## src/rtl/data_mem_arbiter.sv

```systemverilog
// Arbitrates the single DataMemory port between the CPU MEM stage and a DMA/debug port.
// Optional performance counters are enabled by defining DATA_MEM_ARB_PERF_EN.
module data_mem_arbiter #(
  parameter int MAX_STREAK = 4,
  parameter int CNT_W      = 3
) (
  input  logic        Clk,
  input  logic        Reset,
  input  logic        cMemRead,
  input  logic [1:0]  cMemWrite,
  input  logic [31:0] ALUResult,
  input  logic [31:0] ReadReg2,
  output logic        ocCpuStall,
  output logic [31:0] oCpuReadData,
  input  logic        DmaReq,
  input  logic        DmaRead,
  input  logic [1:0]  DmaWrite,
  input  logic [31:0] DmaAddr,
  input  logic [31:0] DmaWData,
  output logic        oDmaAck,
  output logic [31:0] oDmaRData,
  output logic [31:0] oMemAddr,
  output logic [31:0] oMemWData,
  output logic [1:0]  ocMemWrite,
  output logic        ocMemRead,
  input  logic [31:0] MemReadData,
  output logic [31:0] oStallCount,
  output logic [31:0] oDmaCount
);

  typedef enum logic {
    ARB = 1'b0,
    ACK = 1'b1
  } state_e;

  localparam logic [CNT_W-1:0] MaxStreak = CNT_W'(MAX_STREAK);

  state_e           state_q, state_d;
  logic [CNT_W-1:0] streak_q, streak_d;
  logic             dma_ack_q, dma_ack_d;
  logic [31:0]      dma_rdata_q, dma_rdata_d;

  logic cpu_req;
  logic dma_grant;
  logic cpu_grant;

  assign cpu_req   = cMemRead | (cMemWrite != 2'b00);
  // In ACK the DMA request is ignored, so the CPU is guaranteed progress after a forced stall.
  assign dma_grant = (state_q == ARB) & DmaReq & (~cpu_req | (streak_q == MaxStreak));
  assign cpu_grant = cpu_req & ~dma_grant;

  assign ocCpuStall   = cpu_req & dma_grant;
  assign oCpuReadData = MemReadData;
  assign oDmaAck      = dma_ack_q;
  assign oDmaRData    = dma_rdata_q;

  always_comb begin
    oMemAddr   = '0;
    oMemWData  = '0;
    ocMemWrite = '0;
    ocMemRead  = 1'b0;
    if (dma_grant) begin
      oMemAddr   = DmaAddr;
      oMemWData  = DmaWData;
      ocMemWrite = DmaWrite;
      ocMemRead  = DmaRead;
    end else if (cpu_grant) begin
      oMemAddr   = ALUResult;
      oMemWData  = ReadReg2;
      ocMemWrite = cMemWrite;
      ocMemRead  = cMemRead;
    end
  end

  // NOTE: every signal assigned in always_comb gets a default first, so no latch is inferred.
  always_comb begin
    state_d     = state_q;
    streak_d    = streak_q;
    dma_ack_d   = dma_grant;
    dma_rdata_d = dma_rdata_q;

    case (state_q)
      ARB:     if (dma_grant) state_d = ACK;
      ACK:     state_d = ARB;
      default: state_d = ARB;
    endcase

    if (dma_grant) begin
      streak_d    = '0;
      dma_rdata_d = MemReadData;
    end else if (!DmaReq) begin
      streak_d = '0;
    end else if (cpu_grant && (streak_q != MaxStreak)) begin
      streak_d = streak_q + 1'b1;
    end
  end

  // NOTE: sequential state uses non-blocking assignments so all flops update from pre-edge values.
  always_ff @(posedge Clk) begin
    if (!Reset) begin
      state_q     <= ARB;
      streak_q    <= '0;
      dma_ack_q   <= 1'b0;
      // NOTE: the read-data holding register is reset too, so oDmaRData is defined out of reset.
      dma_rdata_q <= '0;
    end else begin
      state_q     <= state_d;
      streak_q    <= streak_d;
      dma_ack_q   <= dma_ack_d;
      dma_rdata_q <= dma_rdata_d;
    end
  end

`ifdef DATA_MEM_ARB_PERF_EN
  logic [31:0] stall_cnt_q, stall_cnt_d;
  logic [31:0] dma_cnt_q, dma_cnt_d;

  always_comb begin
    stall_cnt_d = stall_cnt_q;
    dma_cnt_d   = dma_cnt_q;
    if (ocCpuStall) stall_cnt_d = stall_cnt_q + 32'd1;
    if (dma_ack_q)  dma_cnt_d   = dma_cnt_q + 32'd1;
  end

  always_ff @(posedge Clk) begin
    if (!Reset) begin
      stall_cnt_q <= '0;
      dma_cnt_q   <= '0;
    end else begin
      stall_cnt_q <= stall_cnt_d;
      dma_cnt_q   <= dma_cnt_d;
    end
  end

  assign oStallCount = stall_cnt_q;
  assign oDmaCount   = dma_cnt_q;
`else
  assign oStallCount = '0;
  assign oDmaCount   = '0;
`endif

endmodule
```

## config.mk

```make
export PLATFORM = asap7
export DESIGN_NAME = data_mem_arbiter
export DESIGN_NICKNAME = d
export VERILOG_FILES = /design/src/rtl/data_mem_arbiter.sv
export SDC_FILE = /design/constraint.sdc
export NUM_CORES = 1
export LEC_CHECK = 0
export BUFFER_PORTS_ARGS = -buffer_cell BUFx4_ASAP7_75t_R
export CAP_MARGIN = 20
export CORE_UTILIZATION = 40
export CORNER = BC
export CTS_CLUSTER_DIAMETER = 8
export DETAILED_ROUTE_END_ITERATION = 8
export GPL_TIMING_DRIVEN = 0
export HOLD_SLACK_MARGIN = 8.0
export MAX_ROUTING_LAYER = M5
export PLACE_DENSITY = 0.88
export SYNTH_ARGS = -nofsm -noshare
export SYNTH_HDL_FRONTEND = slang
export SYNTH_SLANG_ARGS = --single-unit
```

## constraint.sdc

```tcl
# times in ps, capacitances in fF
create_clock -name Clk -period 178 [get_ports Clk]
set_clock_uncertainty 15 [all_clocks]
set_input_delay 8.9 -clock Clk [delete_from_list [all_inputs] [get_ports Clk]]
set_output_delay 8.9 -clock Clk [all_outputs]
set_load 2 [all_outputs]
```

## Yosys cells after proc, flatten, opt, wreduce, memory -nomap -nowiden

Index checks and enable logic that the tools add are counted.

- Bits in registers: 37
- Input bits: 169
- Logic and storage cells: 31

- Add/sub/neg operators: 1
- Equality and inequality tests: 2
- Mux-type cells: 10
- Bitwise gates (word level): 11
- Reduce and logical (&&, ||, !) cells: 3

Operator list:

| operator | count |
|---|---|
| 32-bit 2-to-1 mux | 4 |
| 1-bit inverter | 5 |
| 1-bit bitwise AND | 4 |
| 2-bit 2-to-1 mux | 2 |
| 3-bit by 1-bit adder with 3-bit output (second input constant) | 1 |
| 3-bit == test (second input constant) | 1 |
| 1-bit 2-to-1 mux | 3 |
| 3-bit inequality test (second input constant) | 1 |
| 3-bit OR reduction | 1 |
| 1-bit bitwise OR | 2 |
| 1-bit case mux with 2 select lines | 1 |
| 2-bit nonzero test | 1 |
| 1-bit logical AND | 1 |

## Depth between registers and ports, before layout

Gate-level depths: netlist of run 1.

- Depth after elaboration: 9
- Depth in mapped cells: 6
- Mapped depth without buffers: 4

## Least setup slack after synthesis of run 1

Ideal clock, no wire load.

- Path type: reg-to-reg
- Start point: register streak_q[0]
- End point: register dma_rdata_q[27] (netlist: oDmaRData[27])
- Setup time: 15.2 ps
- Arrival: 140.3 ps
- Required time: 147.8 ps
- Setup slack: 7.5 ps
- Cell stages (with the launch flop): 7
- Path buffers: 2
- Period minus slack after synthesis: 170.5 ps
- Cell sequence: DFFHQNx1 NAND2x1 OAI21x1 NAND2x2 BUFx6f BUFx3 OA211x2

- Word-level cells in the longest chain between the ends: 3

Ends and longest elaborated chain:

| what | RTL line | RTL |
|---|---|---|
| from (decl) | 39 | `logic [CNT_W-1:0] streak_q, streak_d;` |
| from (signal assigned) | 108 | `streak_q <= streak_d;` |
| 3-bit == test | 49 | `assign dma_grant = (state_q == ARB) & DmaReq & (~cpu_req \| (streak_q == MaxStreak));` |
| 1-bit bitwise OR | 49 |  |
| 1-bit bitwise AND | 49 |  |
| to (signal assigned) | 110 | `dma_rdata_q <= dma_rdata_d;` |
| to (decl) | 41 | `logic [31:0] dma_rdata_q, dma_rdata_d;` |

No other way between the ends.
A chain may end at the register's enable or synchronous reset.

## Worst setup path in the final report of run 1

- Start point: register streak_q[1]
- End point: output oMemWData[13]

- Word-level cells in the longest chain between the ends: 7

Ends and longest elaborated chain:

| what | RTL line | RTL |
|---|---|---|
| 3-bit == test * | 49 |  |
| 1-bit bitwise OR * | 49 |  |
| 1-bit bitwise AND * | 49 |  |
| 1-bit inverter | 50 | `assign cpu_grant = cpu_req & ~dma_grant;` |
| 1-bit bitwise AND | 50 |  |
| 32-bit 2-to-1 mux | 67 | `end else if (cpu_grant) begin` |
| 32-bit 2-to-1 mux * | 62 | `if (dma_grant) begin` |
| to (decl) | 23 | `output logic [31:0] oMemWData,` |

Mark *: on every way between the ends. The rest lies on a longest branch, timed or not.

==> results_dict.tcl, run 1 <==
set metrics [dict create \
    outcome "complete, but fails checks" \
    violations "setup timing" \
    power.leakage_nw 73.42 \
    cts-htree-levels 2 \
    pre_cts_ws_ps -18.76 \
    hp-class "in -> reg" \
    dr_wl_m4_um 348 \
    ys.flop_type "DFFHQNx1" \
    grtUsagem3 0.3158 \
    fin_crit_sh 1.320 \
    whs_ps 12.53 \
    layout.nets 1151 \
    syn_area_um2 49.76 \
    dr.pass1.iters 4 \
    setup_viol 101 \
    num_antenna_cells 0 \
    synth_compound_area_frac 0.2731 \
    grt_setup_unrepaired "yes" \
    finalPower_mw 1.264 \
    syn_inst 490 \
    path_max_fanout 5 \
    overflow 0 \
    die_w_um 13.15 \
    grt_pass1_wl_um 3499 \
    clk_pin_slew_ps 18 \
    synth_comb_area_leader "compound AO/OA/AOI/OAI gates" \
    postRouteAntennaNets 0 \
    start_util 0.4041 \
    ys_ff_latch 37 \
    cts_tree "built" \
    yosysMostFrequentCell "BUFx2" \
    yosys_warnings 1 \
    coreArea_um2 123.1 \
    yosysSeqAreaShare 0.2168 \
    dr_wl_m3_um 1058 \
    p_per_area_nw_per_um2 12830 \
    max_cap_viol_count 0 \
    finalHoldViolCount 0 \
    synth_cell_types 17 \
    peakVddDrop_mv 6.088 \
    viasPerCell 6.073 \
    drcViolationCount 0 \
    cts_max_path_buffers 2 \
    dp.cells 936 \
    cts_made_buffers 5 \
    ios 366 \
    portBuffers 301 \
    busiest_layer "M3" \
    yosys.area_share.simple 0.2537 \
    wl_m2_um 751 \
    drtIter0Drc 78 \
    gr-usage-all-layers 0.2058 \
    worstPathArrival_ps 211 \
    clock_latency_ps 42 \
    end_kind "output port" \
    nFillCells 537 \
    layout-drive-gt1-share 0.7487 \
    fin_ws_ps -57.02 \
    crit_path_start_kind "flip-flop" \
    grt_pass1_vias 6418 \
    hpwl_um 1611 \
    fmax_ghz 4.255 \
    netlist_top_cells_area "DFFHQNx1 (22%), BUFx2 (18%), AO21x2 (14%)" \
    clockRootBuffer "BUFx4" \
    setup_tns_ps -4084 \
    synth_fa_ha_area_frac 0 \
    worstPathRequired_ps 154 \
    wirelength_um 2329 \
    grt.m4_usage 0.08744 \
    dieArea_um2 173.0 \
    yosysTopAreaCell "DFFHQNx1" \
    cts_sinks 37 \
    relSlewSlack 0.8623 \
    wl_per_cell_um 2.187 \
    grt_max_degree 12 \
    slew_viol_final 0 \
    netlist_top_cells_count "BUFx2 (125), AND3x1 (71), AO21x2 (66), AND2x2 (65), DFFHQNx1 (37)" \
    vias 6468 \
    gp_congestion 0.6397 \
    synthArstFlopShare 0 \
    groute.layer.m2.usage 0.3034 \
    yosys.area_share.xor_xnor 0.006446 \
    rows 41 \
    max_slew.worst_pin.slew_ps 44.08 \
    seqCellArea_um2 10.79 \
    synth_top_area_share 0.2168 \
    min_period_ps 235.0 \
    synth_area_per_cell_um2 0.1016 \
    instances_no_fill 1065 \
    die_y_um 13.15 \
    area_delta_synth_final_pct 97.92 \
    multi_input_area_um2 26.54 \
    path_class "reg -> out" \
]
-- state kept, by name, summed over array words and instances, names as in the netlist --
signal	count
oDmaRData	32
state_q	1
streak_q	3
oDmaAck	1
-- layer usage --
| metal | part of all wire | up-vias |
|---|---|---|
| M7 | 0 | - |
| M6 | 0 | 0 |
| M5 | 0.073 | 0 |
| M4 | 0.15 | 185 |
| M3 | 0.45 | 669 |
| M2 | 0.32 | 3157 |
| M1 | - | 2457 |
-- cells in the final DEF, fill, tap and decap left out --
| master | count |
|---|---|
| AND3x1 | 71 |
| OR3x2 | 1 |
| DFFHQNx1 | 37 |
| BUFx12f | 5 |
| NAND2x1 | 2 |
| BUFx4 | 279 |
| BUFx3 | 16 |
| XNOR2x2 | 2 |
| TIELOx1 | 64 |
| BUFx2 | 217 |
| AND4x1 | 3 |
| OA211x2 | 32 |
| BUFx12 | 1 |
| BUFx6f | 43 |
| AO21x2 | 66 |
| AND2x2 | 65 |
| OAI21x1 | 2 |
| INVx1 | 35 |
| AO21x1 | 33 |
| NAND2x2 | 1 |
| BUFx4f | 8 |
-- timing repair --
item | CTS | global route
hold buffers | 106 | 0
pin swaps | 4 | 5
resized for setup | 94 | 13
endpoints found under the setup margin | 98 | 104
cloned | 4 | 1
hold endpoints to repair | 37 | 0
setup buffers | 9 | 3
-- cell families after synthesis --
group | after synthesis
simple gates | 143
compound gates | 133
other cells | 1
buf+inv | 174
flops | 37
xor+xnor | 2
-- through the flow --
step / util / area (um2)
after floorplan: - / 52.52
after global placement: 0.6954 / 85.63
after detailed placement: 0.6954 / 85.63
after CTS: 0.7962 / 98.05
after global routing: 0.7998 / 98.49
final: 0.7998 / 98.49
-- worst max-delay path, stage by stage, from the launching register on --
cell and delay, ps:
DFFHQNx1 43, NAND2x1 10, OAI21x1 23, BUFx3 25, BUFx2 20, AND3x1 19
AO21x2 13, BUFx6f 12
-- worst paths after layout --
check                                      from            end  slack (ps)  depth (start not counted)
worst min register to register      streak_q[0]    streak_q[0]          44                          3
worst min-delay path            MemReadData[25]  oDmaRData[25]          13                          5
worst max register to register      streak_q[0]  oDmaRData[17]         -22                          8
worst max-delay path                streak_q[1]  oMemWData[13]         -57                          7
-- power breakdown --
| part | switching [mW] | leakage [nW] | internal (mW) |
|---|---|---|---|
| registers | 0.00467 | 6.07 | 0.328 |
| clock network | 0.113 | 0.783 | 0.132 |
| logic | 0.242 | 66.6 | 0.444 |
| total | 0.359 | 73.4 | 0.905 |
-- cell type report --
type,instances,share of cell area
Tap cell,82,0.02428
Buffer,138,0.1205
Inverter,35,0.01554
Clock buffer,8,0.009919
Multi-Input combinational cell,278,0.2694
Timing Repair Buffer,423,0.4224
Sequential cell,37,0.1095
Tie cell,64,0.02842
Power figures use the tool's default switching activity.
==> inputs of run 2 (changes only) <==
--- a/config.mk
+++ b/config.mk
@@ -9,11 +9,11 @@
 export CAP_MARGIN = 20
 export CORE_UTILIZATION = 40
 export CORNER = BC
+export CTS_BUF_LIST = BUFx2_ASAP7_75t_R BUFx4_ASAP7_75t_R BUFx8_ASAP7_75t_R
 export CTS_CLUSTER_DIAMETER = 8
 export DETAILED_ROUTE_END_ITERATION = 8
 export GPL_TIMING_DRIVEN = 0
 export HOLD_SLACK_MARGIN = 8.0
-export MAX_ROUTING_LAYER = M5
 export PLACE_DENSITY = 0.88
 export SYNTH_ARGS = -nofsm -noshare
 export SYNTH_HDL_FRONTEND = slang
==> run 2 against run 1 <==
Largest power group unchanged. Maximum frequency rose by 1.2%. Critical endpoint is now oMemWData[16]. Cell count rose by 0.19%. Worst setup slack improved by 2.9 ps. Combinational power barely moved. Clock-buffer cell count fell by 1. First-iteration DRC count fell by 3.8%. Largest cell class unchanged. Clock power fell by 7%. Routed wire length fell by 0.56%. Die area did not move. Sequential share of layout area barely moved. The flow still finishes with violations (setup timing). Sequential power barely moved.
==> results_dict.tcl, run 2 (synthesized netlist as in run 1, its figures left out) <==
set metrics [dict create \
    cts_max_path_buffers 2 \
    fmax_ghz 4.308 \
    p_int_uw 893.3 \
    clock_latency_ps 41 \
    area_delta_synth_final_pct 98.15 \
    grt_setup_unrepaired "yes" \
    grt_pass1_wl_um 3443 \
    worstPathRequired_ps 154 \
    relSlewSlack 0.8639 \
    nFillCells 535 \
    finalHoldViolCount 0 \
    largest_reg_flops 32 \
    wirelength_um 2316 \
    setup_tns_ps -3809 \
    coreArea_um2 123.1 \
    peakVddDrop_mv 6.393 \
    dieArea_um2 173.0 \
    rows 41 \
    wl_per_cell_um 2.171 \
    max_cap_viol_count 0 \
    whs_ps 12.38 \
    die_w_um 13.15 \
    drcViolationCount 0 \
    dr_wl_m3_um 1053 \
    layout-drive-gt1-share 0.7492 \
    worstPathArrival_ps 208 \
    power.leakage_nw 73.47 \
    layout.nets 1153 \
    grt_pass1_vias 6397 \
    overflow 0 \
    min_period_ps 232.1 \
    crit_path_start_kind "flip-flop" \
    grt_max_degree 12 \
    slew_viol_final 0 \
    hp-class "in -> reg" \
    portBuffers 301 \
    clkPwrFrac 0.183 \
    end_kind "output port" \
    path_max_fanout 10 \
    sequentialPowerShare 0.266 \
    cts-htree-levels 2 \
    utilization 0.8007 \
    violations "setup timing" \
    layout_commonest_cell "BUFx4" \
    p_comb_frac 0.551 \
    dr.pass1.iters 3 \
    die_y_um 13.15 \
    gp_congestion 0.5739 \
    ios 366 \
    clockRootBuffer "BUFx4" \
    cts_tree "built" \
    outcome "complete, but fails checks" \
    p_per_area_nw_per_um2 12670 \
    fin_crit_sh 1.304 \
    clk_pin_slew_ps 17 \
    gr-usage-all-layers 0.1546 \
    num_antenna_cells 0 \
    power.switching_uw 356.3 \
    mostFrequentLayoutCells "BUFx4 (278), BUFx2 (216), AND3x1 (71)" \
    wl_m2_um 709 \
    postLayoutCellArea_um2 98.60 \
    switching_share 0.2851 \
    start_util 0.4041 \
    viasPerCell 6.164 \
    setup_viol 101 \
    dpl-instance-area_um2 85.63 \
    drtIter0Drc 75 \
    cts_sinks 37 \
    max_slew.worst_pin.slew_ps 43.57 \
    hpwl_um 1611 \
    finalPower_mw 1.250 \
    postRouteAntennaNets 0 \
    vias 6577 \
    path_class "reg -> out" \
    cts_made_buffers 5 \
    dr_wl_m4_um 387 \
    fin_ws_ps -54.13 \
]
[run 2: cell count changes in the layout (fill, tap and decap cells not counted)]
| cell | change |
|---|---|
| BUFx8 | +2 |
| BUFx3 | +2 |
| BUFx2 | -1 |
| BUFx12f | -1 |
| INVx2 | +1 |
| BUFx6f | +3 |
| BUFx4f | -2 |
| BUFx4 | -1 |
| BUFx12 | -1 |
[run 2: worst paths after layout]
path / from / to / slack [ps] / cells after the start
max reg2reg: streak_q[0] / oDmaRData[16] / -14 / 8
min: MemReadData[24] / oDmaRData[24] / 12 / 5
min reg2reg: streak_q[0] / streak_q[0] / 45 / 3
max: streak_q[0] / oMemWData[16] / -54 / 7
[run 2: timing repair]
item                       in CTS  in global routing
pin swaps                       4                  8
cloned                          4                  2
gates resized for setup        94                 18
hold endpoints to repair       37                  0
setup endpoints to repair      98                104
setup buffers                   9                  4
hold buffers                  106                  0
[run 2: layout make-up]
cell class | count | area [um2] | share of cell area
repair buffers | 425 | 41.83 | 0.4242
multi-input cells | 278 | 26.54 | 0.2691
plain buffers | 138 | 11.81 | 0.1198
flip-flops and latches | 37 | 10.79 | 0.1094
tie cells | 64 | 2.799 | 0.02839
well taps | 82 | 2.391 | 0.02425
inverters | 35 | 1.531 | 0.01553
clock buffers | 7 | 0.8602 | 0.008724
clock inverters | 1 | 0.05832 | 0.0005915
[run 2: stage by stage]
stage	std cells	setup WS [ps]
2_1_floorplan	553	7.468
3_3_place_gp	936	-17.30
3_5_place_dp	936	-18.70
4_1_cts	1063	-54.83
5_1_grt	1067	-59.81
6_report	1067	-54.13
[run 2: layer usage]
metal,part of all wire,vias up,global-route usage
M1,-,2461,-
M2,0.31,3242,0.2879
M3,0.45,683,0.3075
M4,0.17,189,0.1020
M5,0.072,2,0.06288
M6,0,0,0
M7,0,-,0
[run 2: power groups by stage]
| stage | Clock (mW) | Sequential (mW) | Combinational [mW] |
|---|---|---|---|
| 5_1_grt | 0.235 | 0.333 | 0.708 |
| 4_1_cts | 0.223 | 0.332 | 0.671 |
| 2_1_floorplan | 0 | 0.343 | 0.300 |
| 3_5_place_dp | 0 | 0.344 | 0.586 |
| 6_report | 0.229 | 0.333 | 0.688 |
| 3_3_place_gp | 0 | 0.343 | 0.581 |
[run 2: critical path: stages (launching register included)]
cell,delay (ps)
DFFHQNx1,41
NAND2x1,14
OAI21x1,19
BUFx6f,22
BUFx6f,17
AND3x1,13
AO21x2,18
BUFx4,19
==> inputs of run 3 (changes only) <==
==> config.mk (replaced) <==
export PLATFORM = asap7
export DESIGN_NAME = data_mem_arbiter
export DESIGN_NICKNAME = d
export VERILOG_FILES = /design/src/rtl/data_mem_arbiter.sv
export SDC_FILE = /design/constraint.sdc
export NUM_CORES = 1
export LEC_CHECK = 0
export ABC_AREA = 1
export BUFFER_PORTS_ARGS = -buffer_cell BUFx4_ASAP7_75t_R
export CAP_MARGIN = 20
export CORE_UTILIZATION = 40
export CORNER = BC
export CTS_BUF_LIST = BUFx16f_ASAP7_75t_R
export CTS_CLUSTER_DIAMETER = 8
export DETAILED_ROUTE_END_ITERATION = 8
export GPL_TIMING_DRIVEN = 0
export HOLD_SLACK_MARGIN = 8.0
export PLACE_DENSITY = 0.87
export SYNTH_ARGS = -nofsm -noshare
export SYNTH_HDL_FRONTEND = slang
export SYNTH_SLANG_ARGS = --single-unit
==> run 3 against run 2 <==
The run still ends with setup timing unresolved. Core utilization increased by 2.1 points. First-iteration DRC count decreased by 25%. Die area increased by 0.65%. Synthesized cell count increased by 4.9%. Clock-buffer cell count decreased by 2. Non-clock buffer count decreased by 20. Hold slack improved by 1.4 ps. Sequential share of layout area decreased by 0.25 points. Routed wire length increased by 3.5%. Maximum frequency increased by 2.5%. Critical path depth unchanged. Cell count increased by 2.1%. Largest cell class unchanged. Largest power group unchanged.
==> results_dict.tcl, run 3 <==
set metrics [dict create \
    outcome "complete, but fails checks" \
    violations "setup timing" \
    mostFrequentLayoutCells "BUFx4 (286), BUFx2 (199), INVx1 (101)" \
    synthArstFlopShare 0 \
    fin_crit_sh 1.272 \
    postRouteAntennaNets 0 \
    finalHoldViolCount 0 \
    path_cells "NAND2x2 -> NOR2x2 -> OAI21x1 -> BUFx6f -> BUFx6f -> OAI21x1 -> BUFx4" \
    p_comb_frac 0.470 \
    power.leakage_nw 73.29 \
    instances_no_fill 1089 \
    clockRootBuffer "BUFx16f" \
    critPathSlowestCell "DFFHQNx2" \
    cts_sinks 37 \
    r2r_cells 8 \
    wl_per_cell_um 2.202 \
    cts-htree-levels 2 \
    cts_tree "built" \
    yosysMostFrequentCell "BUFx2" \
    ys.flop_type "DFFHQNx1" \
    hp-class "in -> reg" \
    dp.cells 959 \
    crit_path_start_kind "flip-flop" \
    min_period_ps 226.4 \
    p_int_uw 981.7 \
    grt_max_degree 12 \
    vias 6221 \
    netlist_top_cells_area "OAI21x1 (23%), DFFHQNx1 (22%), BUFx2 (15%)" \
    nFillCells 482 \
    coreArea_um2 123.1 \
    path_max_fanout 10 \
    dieArea_um2 174.1 \
    num_antenna_cells 0 \
    clkPwrFrac 0.288 \
    layout_commonest_cell "BUFx4" \
    slew_viol_final 0 \
    grt_setup_unrepaired "yes" \
    end_kind "output port" \
    clock_latency_ps 31 \
    hpwl_um 1568 \
    r2r_slack_ps -27 \
    cts_max_path_buffers 2 \
    path_class "reg -> out" \
    min_from "DmaReq" \
    sequentialPowerShare 0.243 \
    overflow 0 \
    seqCellArea_um2 10.82 \
    timing.rr.end "oDmaRData[26]" \
    syn_inst 514 \
    synth_top_area_share 0.2326 \
    drtIter0Drc 56 \
    slowest_delay_ps 46 \
    dr.pass1.iters 4 \
    power.switching_uw 426.1 \
    grt_pass1_vias 5863 \
    die_w_um 13.20 \
    grt_pass1_wl_um 3290 \
    finalPower_mw 1.408 \
    multi_input_area_um2 26.04 \
    rr_startpoint "streak_q[0]" \
    synth_area_per_cell_um2 0.09755 \
    gp_congestion 0.5698 \
    max_cap_viol_count 0 \
    yosys_warnings 1 \
    peakVddDrop_mv 8.724 \
    worstPathRequired_ps 154 \
    ios 366 \
    viasPerCell 5.713 \
    fmax_ghz 4.417 \
    largest_reg_flops 32 \
    holdPathStages 5 \
    rows 41 \
    yosysTopAreaCell "OAI21x1" \
    fin_ws_ps -48.40 \
    area_delta_synth_final_pct 101.7 \
    cts_made_buffers 5 \
    ys_ff_latch 37 \
    max_slew.worst_pin.slew_ps 49.25 \
    clk_pin_slew_ps 8 \
    p_per_area_nw_per_um2 13920 \
    synth_cell_types 19 \
    hold_end "streak_q[2]" \
    drcViolationCount 0 \
    relSlewSlack 0.8461 \
    wirelength_um 2398 \
    yosysSeqAreaShare 0.2152 \
    syn_area_um2 50.14 \
    layout.nets 1175 \
    layout-drive-gt1-share 0.5929 \
    setup_viol 103 \
    switching_share 0.3026 \
    gr-usage-all-layers 0.1510 \
    netlist_top_cells_count "BUFx2 (106), INVx1 (101), OAI21x1 (100), NAND2x1 (70), NOR2x1 (39)" \
    worstPathArrival_ps 203 \
    die_y_um 13.20 \
    start_util 0.4072 \
    portBuffers 300 \
]
run 3: cells by family after synthesis:
family	synth area share
AND/OR/NAND/NOR	0.2573
other	0.0008723
buffers and inverters	0.2728
XOR/XNOR	0.009596
flip-flops	0.2152
AO/OA/AOI/OAI	0.2443
run 3: critical path: cells and delay by family (launching register included):
kind            cells  cell delay, ps
compound gates      2              29
simple gates        2              29
buf+inv             3              60
flops               1              46
run 3: worst max path at each step:
stage	slack, ps	depth (start not counted)	start	to
finish	-48	7	streak_q[0]	oMemWData[26]
global route	-55	7	streak_q[0]	oMemWData[4]
CTS	-41	7	streak_q[0]	oMemWData[19]
detailed placement	-43	7	streak_q[0]	oMemWData[19]
global placement	-41	7	streak_q[0]	oMemWData[19]
floorplan	-11	6	streak_q[0]	oDmaRData[13]
run 3: repair_timing:
item,in CTS,in global routing
pin swaps,2,65
cloned,2,6
resized for setup,42,45
endpoints found under the setup margin,103,103
endpoints found under the hold margin,37,0
hold buffers,102,0
setup buffers,10,2
run 3: final cells by class:
cell class | instances | area share
tie cells | 64 | 0.02767
repair buffers | 422 | 0.4086
flip-flops and latches | 37 | 0.1069
well taps | 82 | 0.02364
multi-input cells | 254 | 0.2574
clock inverters | 3 | 0.001730
plain buffers | 121 | 0.1144
clock buffers | 5 | 0.01585
inverters | 101 | 0.04367
run 3: power by group through the flow:
| stage | combinational (mW) | sequential [mW] | clock [mW] |
|---|---|---|---|
| after floorplan | 0.282 | 0.347 | 0 |
| after global placement | 0.561 | 0.347 | 0 |
| after detailed placement | 0.565 | 0.347 | 0 |
| after CTS | 0.629 | 0.341 | 0.399 |
| after global routing | 0.682 | 0.341 | 0.416 |
| final | 0.661 | 0.341 | 0.405 |
run 3: stage by stage:
step | area [um2] | hold slack (ps) | setup WS [ps] | util | setup TNS (ps)
floorplan | 53.44 | -3.518 | -10.87 | - | -908.7
global placement | 86.44 | 11.94 | -41.38 | 0.7020 | -3304
detailed placement | 86.44 | 12.63 | -42.52 | 0.7020 | -3443
CTS | 97.80 | 12.21 | -41.11 | 0.7942 | -2862
global route | 101.2 | 12.70 | -54.90 | 0.8215 | -4335
finish | 101.2 | 13.79 | -48.40 | 0.8215 | -3794
run 3: routing by layer:
| layer | wire length [um] | track usage |
|---|---|---|
| M4 | 350 | 0.08610 |
| M3 | 1134 | 0.3078 |
| M5 | 175 | 0.06420 |
| M6 | 0 | 0 |
| M2 | 738 | 0.2823 |
| M7 | 0 | 0 |
